File: config.mk
export PLATFORM = ihp-sg13g2
export DESIGN_NAME = mips_multicycle_ctrl_flat
export DESIGN_NICKNAME = d
export VERILOG_FILES = /design/src/rtl/mips_multicycle_ctrl_if.sv /design/src/rtl/mips_multicycle_ctrl.sv /design/src/flat_wrapper.sv
export SDC_FILE = /design/constraint.sdc
export NUM_CORES = 1
export LEC_CHECK = 0
export BUFFER_PORTS_ARGS = -buffer_cell sg13g2_buf_2
export CAP_MARGIN = 10
export CORE_MARGIN = 20
export CORE_UTILIZATION = 53
export CTS_BUF_LIST = sg13g2_buf_2 sg13g2_buf_4 sg13g2_buf_8
export DETAILED_ROUTE_END_ITERATION = 6
export MAX_ROUTING_LAYER = Metal4
export PLACE_DENSITY = 0.81
export SYNTH_ARGS = -nofsm -noshare
export SYNTH_HDL_FRONTEND = slang
export SYNTH_SLANG_ARGS = --single-unit
File: constraint.sdc
create_clock -name clk -period 1.7 [get_ports clk]
set_input_delay 0 -clock clk [delete_from_list [all_inputs] [get_ports clk]]
set_output_delay 0 -clock clk [all_outputs]
set_load 0.1 [all_outputs]
File: src/rtl/mips_multicycle_ctrl_if.sv
// Control bus between the multicycle MIPS controller and its datapath.
// master: the controller (drives strobes, reads op/funct/irq_req).
// slave : the datapath (drives op/funct/irq_req, reads strobes).
interface mips_multicycle_ctrl_if;
  // Instruction fields and interrupt request from the datapath.
  logic [5:0] op;
  logic [5:0] funct;
  logic       irq_req;

  // Datapath control strobes.
  logic [1:0] aluControl;
  logic [1:0] aluSrcB;
  logic       ALUSrcA;
  logic       PCSource;
  logic       PCWrite;
  logic       isBranch;
  logic       lorD;
  logic       MemWrite;
  logic       IRWrite;
  logic       RegWrite;
  logic       RegDst;
  logic       MemtoReg;
  logic       isInterrupted;
  logic       irq_ack;

  modport master (
    input  op, funct, irq_req,
    output aluControl, aluSrcB, ALUSrcA, PCSource, PCWrite, isBranch,
    output lorD, MemWrite, IRWrite, RegWrite, RegDst, MemtoReg,
    output isInterrupted, irq_ack
  );

  modport slave (
    output op, funct, irq_req,
    input  aluControl, aluSrcB, ALUSrcA, PCSource, PCWrite, isBranch,
    input  lorD, MemWrite, IRWrite, RegWrite, RegDst, MemtoReg,
    input  isInterrupted, irq_ack
  );
endinterface

File: src/rtl/mips_multicycle_ctrl.sv
// Moore control FSM for the multicycle MIPS datapath.
// Decodes op/funct, sequences every datapath strobe, traps unsupported
// instructions into HALT and counts retired instructions.
// Optional interrupt entry is compiled in with the macro IRQ_SUPPORT_EN;
// without it isInterrupted/irq_ack are tied low and irq_req is ignored.
// Handshake: there is no valid/ready pair on this bus; the datapath keeps
// op/funct stable from DECODE until the instruction returns to FETCH, and
// each strobe is a level that is meaningful only in the cycle it is high.
module mips_multicycle_ctrl #(
  parameter int CNT_W = 32
) (
  input  logic                   clk,
  input  logic                   reset,
  mips_multicycle_ctrl_if.master bus,
  output logic                   halted,
  output logic [3:0]             state_o,
  output logic [CNT_W-1:0]       retired
);

  typedef enum logic [3:0] {
    S_IDLE   = 4'd0,
    S_FETCH  = 4'd1,
    S_DECODE = 4'd2,
    S_MEMADR = 4'd3,
    S_MEMRD  = 4'd4,
    S_MEMWB  = 4'd5,
    S_MEMWR  = 4'd6,
    S_EXEC   = 4'd7,
    S_ALUWB  = 4'd8,
    S_BRANCH = 4'd9,
    S_ADDIEX = 4'd10,
    S_ADDIWB = 4'd11,
    S_HALT   = 4'd12
  } state_t;

  localparam logic [5:0] OP_RTYPE = 6'b000000;
  localparam logic [5:0] OP_LW    = 6'b100011;
  localparam logic [5:0] OP_SW    = 6'b101011;
  localparam logic [5:0] OP_BEQ   = 6'b000100;
  localparam logic [5:0] OP_ADDI  = 6'b001000;

  localparam logic [5:0] FN_ADD = 6'b100000;
  localparam logic [5:0] FN_SUB = 6'b100010;
  localparam logic [5:0] FN_AND = 6'b100100;
  localparam logic [5:0] FN_OR  = 6'b100101;

  localparam logic [1:0] ALU_ADD = 2'b00;
  localparam logic [1:0] ALU_SUB = 2'b01;
  localparam logic [1:0] ALU_AND = 2'b10;
  localparam logic [1:0] ALU_OR  = 2'b11;

  localparam logic [1:0] SRCB_B     = 2'b00;
  localparam logic [1:0] SRCB_FOUR  = 2'b01;
  localparam logic [1:0] SRCB_IMM   = 2'b10;
  localparam logic [1:0] SRCB_IMMSH = 2'b11;

  state_t           state_q, state_d;
  logic [CNT_W-1:0] retired_q, retired_d;
  logic             retire_c;
  logic             irq_take_c;
  logic             rfunct_ok_c;

  // Only add/sub/and/or are implemented among the R-type functions.
  assign rfunct_ok_c = (bus.funct == FN_ADD) || (bus.funct == FN_SUB) ||
                       (bus.funct == FN_AND) || (bus.funct == FN_OR);

  // An instruction retires on the edge that leaves its last state.
  assign retire_c = (state_q == S_MEMWB)  || (state_q == S_MEMWR)  ||
                    (state_q == S_ALUWB)  || (state_q == S_BRANCH) ||
                    (state_q == S_ADDIWB);

  assign retired_d = retire_c ? (retired_q + CNT_W'(1)) : retired_q;

`ifdef IRQ_SUPPORT_EN
  logic pending_q, pending_d;

  // The pending flag is consumed only in FETCH, so an interrupt never
  // splits an instruction; the flag cannot arm once the core is halted.
  assign irq_take_c = (state_q == S_FETCH) && pending_q;
  assign pending_d  = irq_take_c ? 1'b0
                                 : (pending_q || (bus.irq_req && (state_q != S_HALT)));
`else
  logic unused_irq_req;

  assign irq_take_c     = 1'b0;
  assign unused_irq_req = bus.irq_req;
`endif

  // Next-state decode; unused encodings fall into HALT.
  always_comb begin
    state_d = S_HALT;
    case (state_q)
      S_IDLE:   state_d = S_FETCH;
      S_FETCH:  state_d = S_DECODE;
      S_DECODE: begin
        case (bus.op)
          OP_LW, OP_SW: state_d = S_MEMADR;
          OP_RTYPE:     state_d = rfunct_ok_c ? S_EXEC : S_HALT;
          OP_BEQ:       state_d = S_BRANCH;
          OP_ADDI:      state_d = S_ADDIEX;
          default:      state_d = S_HALT;
        endcase
      end
      // op is still the lw/sw that got us here because IRWrite is low.
      S_MEMADR: state_d = (bus.op == OP_LW) ? S_MEMRD : S_MEMWR;
      S_MEMRD:  state_d = S_MEMWB;
      S_MEMWB:  state_d = S_FETCH;
      S_MEMWR:  state_d = S_FETCH;
      S_EXEC:   state_d = S_ALUWB;
      S_ALUWB:  state_d = S_FETCH;
      S_BRANCH: state_d = S_FETCH;
      S_ADDIEX: state_d = S_ADDIWB;
      S_ADDIWB: state_d = S_FETCH;
      S_HALT:   state_d = S_HALT;
      default:  state_d = S_HALT;
    endcase
  end

  // State, retired counter and interrupt pending flag.
  always_ff @(posedge clk or posedge reset) begin
    if (reset) begin
      state_q   <= S_IDLE;
      retired_q <= '0;
`ifdef IRQ_SUPPORT_EN
      pending_q <= 1'b0;
`endif
    end else begin
      state_q   <= state_d;
      retired_q <= retired_d;
`ifdef IRQ_SUPPORT_EN
      pending_q <= pending_d;
`endif
    end
  end

  // Moore output decode: strobes depend only on the state, except the
  // ALU operation in EXEC which follows funct.
  always_comb begin
    bus.aluControl    = ALU_ADD;
    bus.aluSrcB       = SRCB_B;
    bus.ALUSrcA       = 1'b0;
    bus.PCSource      = 1'b0;
    bus.PCWrite       = 1'b0;
    bus.isBranch      = 1'b0;
    bus.lorD          = 1'b0;
    bus.MemWrite      = 1'b0;
    bus.IRWrite       = 1'b0;
    bus.RegWrite      = 1'b0;
    bus.RegDst        = 1'b0;
    bus.MemtoReg      = 1'b0;
    bus.isInterrupted = 1'b0;
    bus.irq_ack       = 1'b0;
    case (state_q)
      S_FETCH: begin
        bus.IRWrite       = 1'b1;
        bus.aluSrcB       = SRCB_FOUR;
        bus.PCWrite       = 1'b1;
        bus.isInterrupted = irq_take_c;
        bus.irq_ack       = irq_take_c;
      end
      S_DECODE: begin
        bus.aluSrcB = SRCB_IMMSH;
      end
      S_MEMADR: begin
        bus.ALUSrcA = 1'b1;
        bus.aluSrcB = SRCB_IMM;
      end
      S_MEMRD: begin
        bus.lorD = 1'b1;
      end
      S_MEMWB: begin
        bus.MemtoReg = 1'b1;
        bus.RegWrite = 1'b1;
      end
      S_MEMWR: begin
        bus.lorD     = 1'b1;
        bus.MemWrite = 1'b1;
      end
      S_EXEC: begin
        bus.ALUSrcA = 1'b1;
        bus.aluSrcB = SRCB_B;
        case (bus.funct)
          FN_SUB:  bus.aluControl = ALU_SUB;
          FN_AND:  bus.aluControl = ALU_AND;
          FN_OR:   bus.aluControl = ALU_OR;
          default: bus.aluControl = ALU_ADD;
        endcase
      end
      S_ALUWB: begin
        bus.RegDst   = 1'b1;
        bus.RegWrite = 1'b1;
      end
      S_BRANCH: begin
        bus.ALUSrcA    = 1'b1;
        bus.aluSrcB    = SRCB_B;
        bus.aluControl = ALU_SUB;
        bus.isBranch   = 1'b1;
        bus.PCSource   = 1'b1;
      end
      S_ADDIEX: begin
        bus.ALUSrcA = 1'b1;
        bus.aluSrcB = SRCB_IMM;
      end
      S_ADDIWB: begin
        bus.RegWrite = 1'b1;
      end
      default: begin
      end
    endcase
  end

  assign halted  = (state_q == S_HALT);
  assign state_o = state_q;
  assign retired = retired_q;

endmodule

File: src/flat_wrapper.sv
// flat-port wrapper written by rule: the top's interface ports become plain ports
module mips_multicycle_ctrl_flat 
#(
  parameter int CNT_W = 32
)
  (clk, reset, halted, state_o, retired, bus_op, bus_funct, bus_irq_req, bus_aluControl, bus_aluSrcB, bus_ALUSrcA, bus_PCSource, bus_PCWrite, bus_isBranch, bus_lorD, bus_MemWrite, bus_IRWrite, bus_RegWrite, bus_RegDst, bus_MemtoReg, bus_isInterrupted, bus_irq_ack);
  mips_multicycle_ctrl_if bus_i ();
  input  logic clk;
  input  logic reset;
  output logic halted;
  output logic [3:0] state_o;
  output logic [CNT_W-1:0] retired;
  input wire logic [$bits(bus_i.op)-1:0] bus_op;
  input wire logic [$bits(bus_i.funct)-1:0] bus_funct;
  input wire logic [$bits(bus_i.irq_req)-1:0] bus_irq_req;
  output wire logic [$bits(bus_i.aluControl)-1:0] bus_aluControl;
  output wire logic [$bits(bus_i.aluSrcB)-1:0] bus_aluSrcB;
  output wire logic [$bits(bus_i.ALUSrcA)-1:0] bus_ALUSrcA;
  output wire logic [$bits(bus_i.PCSource)-1:0] bus_PCSource;
  output wire logic [$bits(bus_i.PCWrite)-1:0] bus_PCWrite;
  output wire logic [$bits(bus_i.isBranch)-1:0] bus_isBranch;
  output wire logic [$bits(bus_i.lorD)-1:0] bus_lorD;
  output wire logic [$bits(bus_i.MemWrite)-1:0] bus_MemWrite;
  output wire logic [$bits(bus_i.IRWrite)-1:0] bus_IRWrite;
  output wire logic [$bits(bus_i.RegWrite)-1:0] bus_RegWrite;
  output wire logic [$bits(bus_i.RegDst)-1:0] bus_RegDst;
  output wire logic [$bits(bus_i.MemtoReg)-1:0] bus_MemtoReg;
  output wire logic [$bits(bus_i.isInterrupted)-1:0] bus_isInterrupted;
  output wire logic [$bits(bus_i.irq_ack)-1:0] bus_irq_ack;
  assign bus_i.op = bus_op;
  assign bus_i.funct = bus_funct;
  assign bus_i.irq_req = bus_irq_req;
  assign bus_aluControl = bus_i.aluControl;
  assign bus_aluSrcB = bus_i.aluSrcB;
  assign bus_ALUSrcA = bus_i.ALUSrcA;
  assign bus_PCSource = bus_i.PCSource;
  assign bus_PCWrite = bus_i.PCWrite;
  assign bus_isBranch = bus_i.isBranch;
  assign bus_lorD = bus_i.lorD;
  assign bus_MemWrite = bus_i.MemWrite;
  assign bus_IRWrite = bus_i.IRWrite;
  assign bus_RegWrite = bus_i.RegWrite;
  assign bus_RegDst = bus_i.RegDst;
  assign bus_MemtoReg = bus_i.MemtoReg;
  assign bus_isInterrupted = bus_i.isInterrupted;
  assign bus_irq_ack = bus_i.irq_ack;
  mips_multicycle_ctrl #(.CNT_W(CNT_W)) u_core (.clk(clk), .reset(reset), .bus(bus_i), .halted(halted), .state_o(state_o), .retired(retired));
endmodule
==> results of run 1 <==
[layout by cell type, fill, tap and decap left out, types with 4 or more instances in the layout]
cell type  synthesis  layout
nand3b_1           4       4
nand2_1           17      17
inv_1              7      11
nand2b_1           8       8
nor2_1            14      13
dfrbpq_1          36      33
buf_1              7      14
o21ai_1            5       5
nand4_1            7       7
nand3_1            9       9
and2_1            10      10
buf_4              0       9
and4_1             5       5
a22oi_1            4       4
xor2_1             7       7
buf_2              0      67
nor3_1             4       4
nor2b_1            6       6
xnor2_1           27      27
[kinds of logic after synthesis]
kind of cell / synth area share, %
and+or+nand+nor: 25.20
DFF: 51.13
AOI/OAI and AO/OA: 4.572
other: 0.2104
xor gates and xnor gates: 14.31
buffers and inverters: 4.577
[power groups by stage]
stage | combinational (mW) | clock (mW) | sequential (mW)
after floorplan | 0.0259 | 0 | 1.15
after global routing | 0.0478 | 0.483 | 1.13
after global placement | 0.0433 | 0 | 1.15
after detailed placement | 0.0438 | 0 | 1.15
after CTS | 0.0439 | 0.446 | 1.14
final | 0.0438 | 0.436 | 1.14
[layer usage]
| layer | share of wire (%) | wire [um] | up-vias | global-route usage (%) |
|---|---|---|---|---|
| Metal5 | 0 | 0 | - | - |
| Metal4 | 1.1 | 69 | 0 | 0 |
| Metal3 | 46 | 2949 | 14 | 10.11 |
| Metal2 | 52 | 3334 | 655 | 16.03 |
| Metal1 | - | - | 846 | - |
[worst max-delay path by stage]
| stage | slack, ns | cells after the start | startpoint | endpoint |
|---|---|---|---|---|
| 3_3_place_gp | 0.21 | 7 | u_core.state_o[0]$_DFF_PP0_ | u_core.retired[26]$_DFFE_PP0P_ |
| 3_5_place_dp | 0.15 | 7 | u_core.state_o[3]$_DFF_PP0_ | u_core.retired[20]$_DFFE_PP0P_ |
| 4_1_cts | 0.13 | 7 | u_core.state_o[3]$_DFF_PP0_ | u_core.retired[20]$_DFFE_PP0P_ |
| 2_1_floorplan | 0.02 | 7 | u_core.state_o[2]$_DFF_PP0_ | u_core.retired[23]$_DFFE_PP0P_ |
| 5_1_grt | 0.003 | 7 | u_core.state_o[3]$_DFF_PP0_ | u_core.retired[20]$_DFFE_PP0P_ |
| 6_report | 0.14 | 7 | u_core.state_o[3]$_DFF_PP0_ | u_core.retired[20]$_DFFE_PP0P_ |
[sequential cells by signal, indices dropped and copies added, names as in the netlist]
register / count
u_core.retired: 32
u_core.state_o: 4
[through the flow]
step | hold slack (ns) | instances | total power, mW | util, % | setup WS [ns]
floorplan | 0.2137 | 195 | 1.176 | - | 0.02258
global placement | 0.2658 | 264 | 1.193 | 66.47 | 0.2058
detailed placement | 0.2723 | 264 | 1.193 | 66.47 | 0.1477
CTS | 0.09268 | 280 | 1.625 | 69.43 | 0.1349
global route | 0.1025 | 280 | 1.665 | 69.43 | 0.003237
finish | 0.1041 | 280 | 1.615 | 69.43 | 0.1361
[area by class of cell]
cell class	instances	area, sq um	share of cell area [%]
Sequential cell	36	1769	42.04
Multi-Input combinational cell	141	1524	36.22
Timing Repair Buffer	78	682.2	16.21
Clock buffer	12	157.9	3.752
Inverter	7	38.10	0.9056
Clock inverter	4	21.77	0.5175
Tie cell	2	14.52	0.3450
[worst reg2reg max path, stage delays in order, from the launching register on]
cell	delay (ns)
dfrbpq_2	0.22
nor2b_1	0.19
a22oi_1	0.12
nand3b_1	0.20
nor3_2	0.27
buf_1	0.17
nand4_1	0.16
xnor2_1	0.12
==> flow_summary_export.csv, run 1 <==
group,metric,value,unit
yosys,synth.area.top_cells,"dfrbpq_1, xnor2_1, nand2_1, nor2_1, xor2_1",
yosys,synth_area_leader_cell,"dfrbpq_1",
status,status,"finished clean",
global_routing,grt_pass1_vias,1608,
setup_path,max_stage_delay,0.27,ns
global_routing,antenna_found_initial,0,
setup_path,rr_startpoint,"u_core.state_o[3]$_DFF_PP0_",
setup_path,cp_num_buf_inv,1,
die,tap_cells,0,
run,cap_violations,0,
placement,place_area,4028,sq um
clock_network,clockBufferDepth,2,
clock_network,numCtsBuffers,9,
power_and_ir_drop,p_sw_share,14.26,%
yosys,synthCells,194,
clock_network,clk_latency,0.23,ns
yosys,syn-cell-area,3449,sq um
power_and_ir_drop,power_frac_comb,2.7,%
hold_path,hold_end,"u_core.state_o[0]$_DFF_PP0_",
yosys,synth-seq-cells,36,
hold_path,holdPathStages,5,
routing,drt_pass1_iterations,4,
power_and_ir_drop,ir_worst_vdd,2.565,mV
clock_network,clk_pin_slew,0.04,ns
yosys,ys_types,29,
die,coreArea,6060,sq um
yosys,synth_commonest_cells,"dfrbpq_1, xnor2_1, nand2_1, nor2_1, and2_1",
setup_path,worst_setup_path_start_kind,"flop",
clock_network,ctsHoldBuffers,0,
routing,ant_nets,0,
layout,final_nets,290,
setup_path,worstSetupEndpointType,"flop",
placement,gp_congestion,0.7600,
sta,period_share,91.99,%
hold_path,hp-class,"input port to flop",
clock_network,tritoncts,"done",
layout,drive_gt1_share,29.64,%
yosys,avgSynthCellArea,17.78,sq um
yosys,ys.flop_type,"dfrbpq_1",
power_and_ir_drop,seqPwrFrac,70.3,%
layout,diodes,0,
setup_path,crit_chain,"nor2b_1, a22oi_1, nand3b_1, nor3_2, buf_1, nand4_1, xnor2_1",
die,ios,68,
die,dieHeight,120.7,um
routing,drt-initial-drc-count,64,
global_routing,grt_max_degree,9,
layout,area_delta_synth_final,21.99,%
setup_path,reg2reg_depth,7,
clock_network,cts_resized,0,
sta,final-setup-viol-count,0,
hold_path,min_from,"bus_op[4]",
setup_path,path_delay_family,"simple AND/OR/NAND/NOR gates",
setup_path,crit_fanout,8,
routing,routed_via_density,5.411,
sta,max_freq,639.4,MHz
sta,min_period,1.564,ns
placement,port_buffers,64,
routing,routed_wl,6.352,mm
power_and_ir_drop,p_per_area,383.9,nW/um^2
power_and_ir_drop,power.share.clock,27.0,%
layout,n_fill_cell,300,
sta,tightest_slew,0.2578,ns
die,dieArea,14560,sq um
setup_path,slowest_stage,"nor3_2",
setup_path,r2r_end,"u_core.retired[20]$_DFFE_PP0P_",
sta,drv_slew,0,
setup_path,required,1.81,ns
routing,wl_per_cell,22.69,um
setup_path,cp.arrival,1.67,ns
global_routing,globalRouteTotalUtil,8.848,%
clock_network,clockRootBuffer,"buf_4",
yosys,yosysTopAreaCellShare,51.13,%
die,row_count,20,
yosys,yosys.cell_count.top_type,"dfrbpq_1",
clock_network,cts_sinks,36,
power_and_ir_drop,p_int,1.385,mW
sta,skew,0.006675,ns
power_and_ir_drop,switching_power,0.2304,mW
die,die_w,120.7,um
global_routing,grt_overflow,0,
die,start_util,56.92,%
clock_network,h-tree-depth,3,
sta,finalHoldViolations,0,
routing,via_count,1515,
placement,dp_hpwl,5.015,mm
yosys,synth_seq_area_share,51.13,%
setup_path,critPathKind,"flop to flop",
setup_path,r2r_slack,0.14,ns
routing,drc,0,
layout,fin_area,4208,sq um
sta,rsz0062_at_grt,"false",
sta,finalSetupTns,0,ns
power_and_ir_drop,p_leak,140.1,nW
global_routing,grt_pass1_wl,10.05,mm
clock_network,cts_setup_buffers,0,
sta,drv_fanout,0,
sta,slew-limit-headroom,89.72,%
yosys,synth_warnings,1,
Power figures use the tool's default switching activity.
==> inputs of run 2 (changes only) <==
CORE_ASPECT_RATIO = 0.75   (was unset)
==> run 2 against run 1 <==
- combinational power is 3% higher
- clock-buffer cell count decreased by 3
- non-clock buffer count is 4 higher
- power fell by 2.7%
- worst setup slack better by 0.10 ns
- global-route usage decreased by 0.16 points
- first-iteration DRC count decreased by 20%
- critical path type unchanged
==> flow_summary_export.csv, run 2 (synthesis gave the netlist of run 1 again) <==
group,metric,value,unit
status,status,"finished clean",
die,tap_cells,0,
routing,ant_nets,0,
clock_network,clockRootBuffer,"buf_4",
hold_path,hp-class,"input port to async pin",
sta,drv_slew,0,
routing,wl_per_cell,23.21,um
sta,finalSetupTns,0,ns
routing,drt_pass1_iterations,4,
setup_path,max_stage_delay,0.23,ns
die,start_util,57.94,%
layout,final_nets,294,
sta,finalHoldViolations,0,
layout,diodes,0,
placement,place_area,4059,sq um
die,die_w,133.2,um
routing,via_count,1549,
setup_path,slowest_stage,"dfrbpq_1",
power_and_ir_drop,p_per_area,373.2,nW/um^2
global_routing,grt.busiest_layer,"Metal2",
setup_path,worst_setup_path_start_kind,"flop",
global_routing,globalRouteTotalUtil,8.689,%
global_routing,grt_max_degree,9,
clock_network,cts_sinks,36,
die,dieArea,14630,sq um
layout,largest_register_ffs,32,
routing,metal2Wirelength,3.514,mm
sta,skew,0.004240,ns
placement,port_buffers,64,
sta,tightest_slew,0.2288,ns
clock_network,clockBufferDepth,2,
placement,dp_cells,268,
layout,final_cell_mix,"buf_2, dfrbpq_1, xnor2_1",
layout,final_common_cell,"buf_2",
clock_network,ctsHoldBuffers,0,
run,cap_violations,0,
setup_path,worstSetupEndpointType,"flop",
layout,fin_area,4211,sq um
die,coreArea,5953,sq um
layout,drive_gt1_share,28.83,%
setup_path,cp_common_cell,"nand4_1",
layout,regArea,1769,sq um
power_and_ir_drop,p_leak,130.6,nW
setup_path,crit_fanout,5,
routing,drc,0,
global_routing,grt_pass1_vias,1588,
placement,place_ws,0.2287,ns
routing,routed_wl,6.522,mm
layout,n_fill_cell,294,
sta,setup_ws,0.2380,ns
clock_network,h-tree-depth,3,
clock_network,numCtsBuffers,9,
global_routing,grt_use_metal3,10.27,%
clock_network,cts_setup_buffers,0,
setup_path,required,1.79,ns
routing,drt-initial-drc-count,51,
routing,dr_wl_metal3,2.931,mm
clock_network,cts_resized,0,
layout,fin_cells,281,
clock_network,tritoncts,"done",
setup_path,cp.arrival,1.55,ns
die,row_count,17,
sta,period_share,86.00,%
die,ios,68,
setup_path,path_delay_family,"simple AND/OR/NAND/NOR gates",
global_routing,metal2_usage,15.31,%
layout,multiInputGateArea,1524,sq um
power_and_ir_drop,ir_worst_vdd,3.307,mV
global_routing,grt_overflow,0,
clock_network,clk_pin_slew,0.04,ns
clock_network,clk_latency,0.22,ns
sta,drv_fanout,0,
sta,slew-limit-headroom,90.88,%
placement,dp_hpwl,5.423,mm
global_routing,grt_pass1_wl,10.04,mm
sta,final-setup-viol-count,0,
sta,whs,0.06598,ns
sta,min_period,1.462,ns
sta,rsz0062_at_grt,"false",
die,dieHeight,109.9,um
setup_path,critPathKind,"flop to flop",
placement,gp_congestion,0.6602,
routing,route.metal4.wl,76,um
setup_path,cp_num_buf_inv,1,
global_routing,antenna_found_initial,0,
sta,max_freq,684.0,MHz
layout,area_delta_synth_final,22.09,%
routing,routed_via_density,5.512,
setup_path,crit_chain,"and4_1, and2_1, nand4_1, nor3_2, buf_1, nand4_1, xnor2_1",
global_routing,grtUsagemetal4,0,%
run 2: changes by cell type in the layout (fill, tap and decap cells not counted):
cell   previous run  this run
buf_1            14        17
buf_2            67        65
run 2: per-layer routing:
layer   vias to the layer above  share of wire (%)
Metal3                       10                 45
Metal1                      846                  -
Metal2                      693                 54
Metal5                        -                  0
Metal4                        0                1.2
run 2: per-stage QoR:
stage	power, mW	util, %
floorplan	1.176	-
global placement	1.194	68.18
detailed placement	1.195	68.18
CTS	1.582	70.74
global route	1.621	70.74
finish	1.571	70.74
run 2: cell type report:
type	count	area share, %
inverters	7	0.9048
clock buffers	9	3.102
multi-input cells	141	36.19
clock inverters	4	0.5170
flip-flops and latches	36	42.01
repair buffers	82	16.93
tie cells	2	0.3447
run 2: report_power, final:
part	switching [mW]	internal [mW]
sequential	0	1.14
combinational	0.0301	0.0152
clock	0.189	0.201
run 2: final timing paths:
kind                                                     start                             end  slack, ns  cells past startpoint
worst max register to register   u_core.retired[4]$_DFFE_PP0P_  u_core.retired[20]$_DFFE_PP0P_       0.24                      7
max in group asynchronous                                reset  u_core.retired[31]$_DFFE_PP0P_       1.10                      4
worst min register to register  u_core.retired[31]$_DFFE_PP0P_  u_core.retired[31]$_DFFE_PP0P_       0.29                      1
worst min-delay path                                     reset     u_core.state_o[1]$_DFF_PP0_       0.07                      2
worst max-delay path             u_core.retired[4]$_DFFE_PP0P_  u_core.retired[20]$_DFFE_PP0P_       0.24                      7
min in group clk                                     bus_op[5]     u_core.state_o[1]$_DFF_PP0_       0.11                      4
==> inputs of run 3 (changes only) <==
CAP_MARGIN = unset   (was 10)
PLACE_DENSITY = 0.94   (was 0.81)
clock period = 1.5 ns   (was 1.7 ns; I/O delays follow)
==> run 3 against run 2 <==
- global-route usage up 0.77 points
- largest power group unchanged
- sequential power up 13%
- clock skew rose by 0.0018 ns
- worst hold slack improved by 0.056 ns
- fmax rose by 3.0%
- critical endpoint unchanged
- flip-flop and latch count did not move
==> flow_summary_export.csv, run 3 (synthesis gave the netlist of run 1 again) <==
group,metric,value,unit
power_and_ir_drop,p_per_area,424.5,nW/um^2
layout,final_nets,295,
layout,n_fill_cell,272,
die,tap_cells,0,
die,die_w,133.2,um
setup_path,path_delay_family,"simple AND/OR/NAND/NOR gates",
layout,largest_register_ffs,32,
power_and_ir_drop,ir_worst_vdd,5.746,mV
setup_path,cp_num_buf_inv,1,
sta,drv_slew,0,
layout,final_cell_mix,"buf_2, xnor2_1, dfrbpq_1",
routing,drc,0,
routing,route.metal4.wl,90,um
clock_network,h-tree-depth,3,
clock_network,clk_latency,0.22,ns
layout,multiInputGateArea,1528,sq um
die,coreArea,5953,sq um
setup_path,r2r_end,"u_core.retired[20]$_DFFE_PP0P_",
sta,tightest_slew,0.2244,ns
setup_path,required,1.60,ns
setup_path,slowest_stage,"dfrbpq_2",
setup_path,rr_startpoint,"u_core.state_o[0]$_DFF_PP0_",
sta,finalHoldViolations,0,
routing,routed_via_density,5.665,
setup_path,crit_chain,"xor2_1, a22oi_1, nand3b_1, nor3_2, buf_2, nand4_1, xnor2_1",
sta,max_freq,704.8,MHz
clock_network,cts_resized,0,
sta,drv_fanout,0,
setup_path,critPathKind,"flop to flop",
clock_network,tritoncts,"done",
sta,final-setup-viol-count,0,
setup_path,cp.arrival,1.52,ns
routing,wl_per_cell,24.35,um
sta,period_share,94.60,%
power_and_ir_drop,p_leak,133.8,nW
die,dieArea,14630,sq um
routing,metal2Wirelength,4.071,mm
routing,drt_pass1_iterations,4,
routing,ant_nets,0,
setup_path,worstSetupEndpointType,"flop",
setup_path,reg2reg_depth,7,
status,status,"finished clean",
setup_path,max_stage_delay,0.23,ns
global_routing,grt_pass1_wl,10.89,mm
layout,drive_gt1_share,32.75,%
routing,routed_wl,6.915,mm
setup_path,worst_setup_path_start_kind,"flop",
die,dieHeight,109.9,um
die,start_util,57.94,%
global_routing,grt_max_degree,9,
global_routing,antenna_found_initial,0,
routing,dr_wl_metal3,2.753,mm
setup_path,r2r_slack,0.08,ns
placement,dp_hpwl,5.785,mm
clock_network,cts_sinks,36,
placement,gp_congestion,0.6208,
run,cap_violations,0,
setup_path,crit_fanout,8,
layout,diodes,0,
power_and_ir_drop,power,1.807,mW
die,ios,68,
layout,regArea,1784,sq um
sta,slew-limit-headroom,91.05,%
placement,port_buffers,64,
layout,fin_cells,284,
clock_network,cts_setup_buffers,0,
die,row_count,17,
global_routing,grt_overflow,0,
clock_network,clockBufferDepth,2,
routing,via_count,1609,
layout,final_common_cell,"buf_2",
clock_network,clk_pin_slew,0.04,ns
global_routing,globalRouteTotalUtil,9.460,%
routing,drt-initial-drc-count,87,
sta,skew,0.006058,ns
sta,min_period,1.419,ns
global_routing,grt_pass1_vias,1625,
layout,area_delta_synth_final,23.41,%
clock_network,clockRootBuffer,"buf_4",
placement,dp_cells,266,
clock_network,numCtsBuffers,9,
hold_path,hp-class,"input port to async pin",
clock_network,ctsHoldBuffers,0,
run 3: cell count changes in the layout (fill, tap and decap cells not counted), sizes merged:
cell	change
buf	+3
run 3: worst max-delay path by stage:
| stage | start | endpoint | slack [ns] | cells after the start |
|---|---|---|---|---|
| after global placement | u_core.retired[4]$_DFFE_PP0P_ | u_core.retired[20]$_DFFE_PP0P_ | 0.12 | 7 |
| after detailed placement | u_core.retired[4]$_DFFE_PP0P_ | u_core.retired[26]$_DFFE_PP0P_ | 0.03 | 7 |
| final | u_core.state_o[0]$_DFF_PP0_ | u_core.retired[20]$_DFFE_PP0P_ | 0.08 | 7 |
| after global routing | u_core.state_o[0]$_DFF_PP0_ | u_core.retired[20]$_DFFE_PP0P_ | -0.008 | 7 |
| after floorplan | u_core.state_o[1]$_DFF_PP0_ | u_core.retired[23]$_DFFE_PP0P_ | -0.12 | 8 |
| after CTS | u_core.state_o[0]$_DFF_PP0_ | u_core.retired[20]$_DFFE_PP0P_ | 0.008 | 7 |
run 3: metal layers:
| layer | GRT usage [%] | vias to the layer above | share of wire [%] |
|---|---|---|---|
| Metal5 | - | - | 0 |
| Metal4 | 0 | 0 | 1.3 |
| Metal3 | 9.389 | 22 | 40 |
| Metal2 | 19.01 | 736 | 59 |
| Metal1 | - | 851 | - |
run 3: report_power, final:
part | internal (mW) | switching [mW]
combinational | 0.0164 | 0.0335
clock | 0.253 | 0.215
sequential | 1.29 | 0
total | 1.56 | 0.249
run 3: worst reg2reg max path: stages (launching register included):
cell and delay (ns):
dfrbpq_2 0.23, xor2_1 0.20, a22oi_1 0.11, nand3b_1 0.20, nor3_2 0.16, buf_2 0.15, nand4_1 0.14, xnor2_1 0.11
run 3: metrics by stage:
step | TNS, ns | setup WS [ns] | hold slack [ns] | util [%] | instance area (sq um)
CTS | 0 | 0.008115 | 0.1087 | 71.11 | 4233
finish | 0 | 0.08106 | 0.1224 | 71.50 | 4257
floorplan | -1.276 | -0.1249 | 0.2136 | - | 3484
detailed placement | 0 | 0.03242 | 0.2685 | 68.24 | 4062
global route | -0.008442 | -0.008442 | 0.1262 | 71.50 | 4257
global placement | 0 | 0.1167 | 0.2659 | 68.24 | 4062
run 3: cell type report:
cell class,instances,area share [%]
Clock buffer,11,3.495
Clock inverter,4,0.5115
Inverter,7,0.8951
Multi-Input combinational cell,141,35.89
Sequential cell,36,41.90
Tie cell,2,0.3410
Timing Repair Buffer,83,16.97
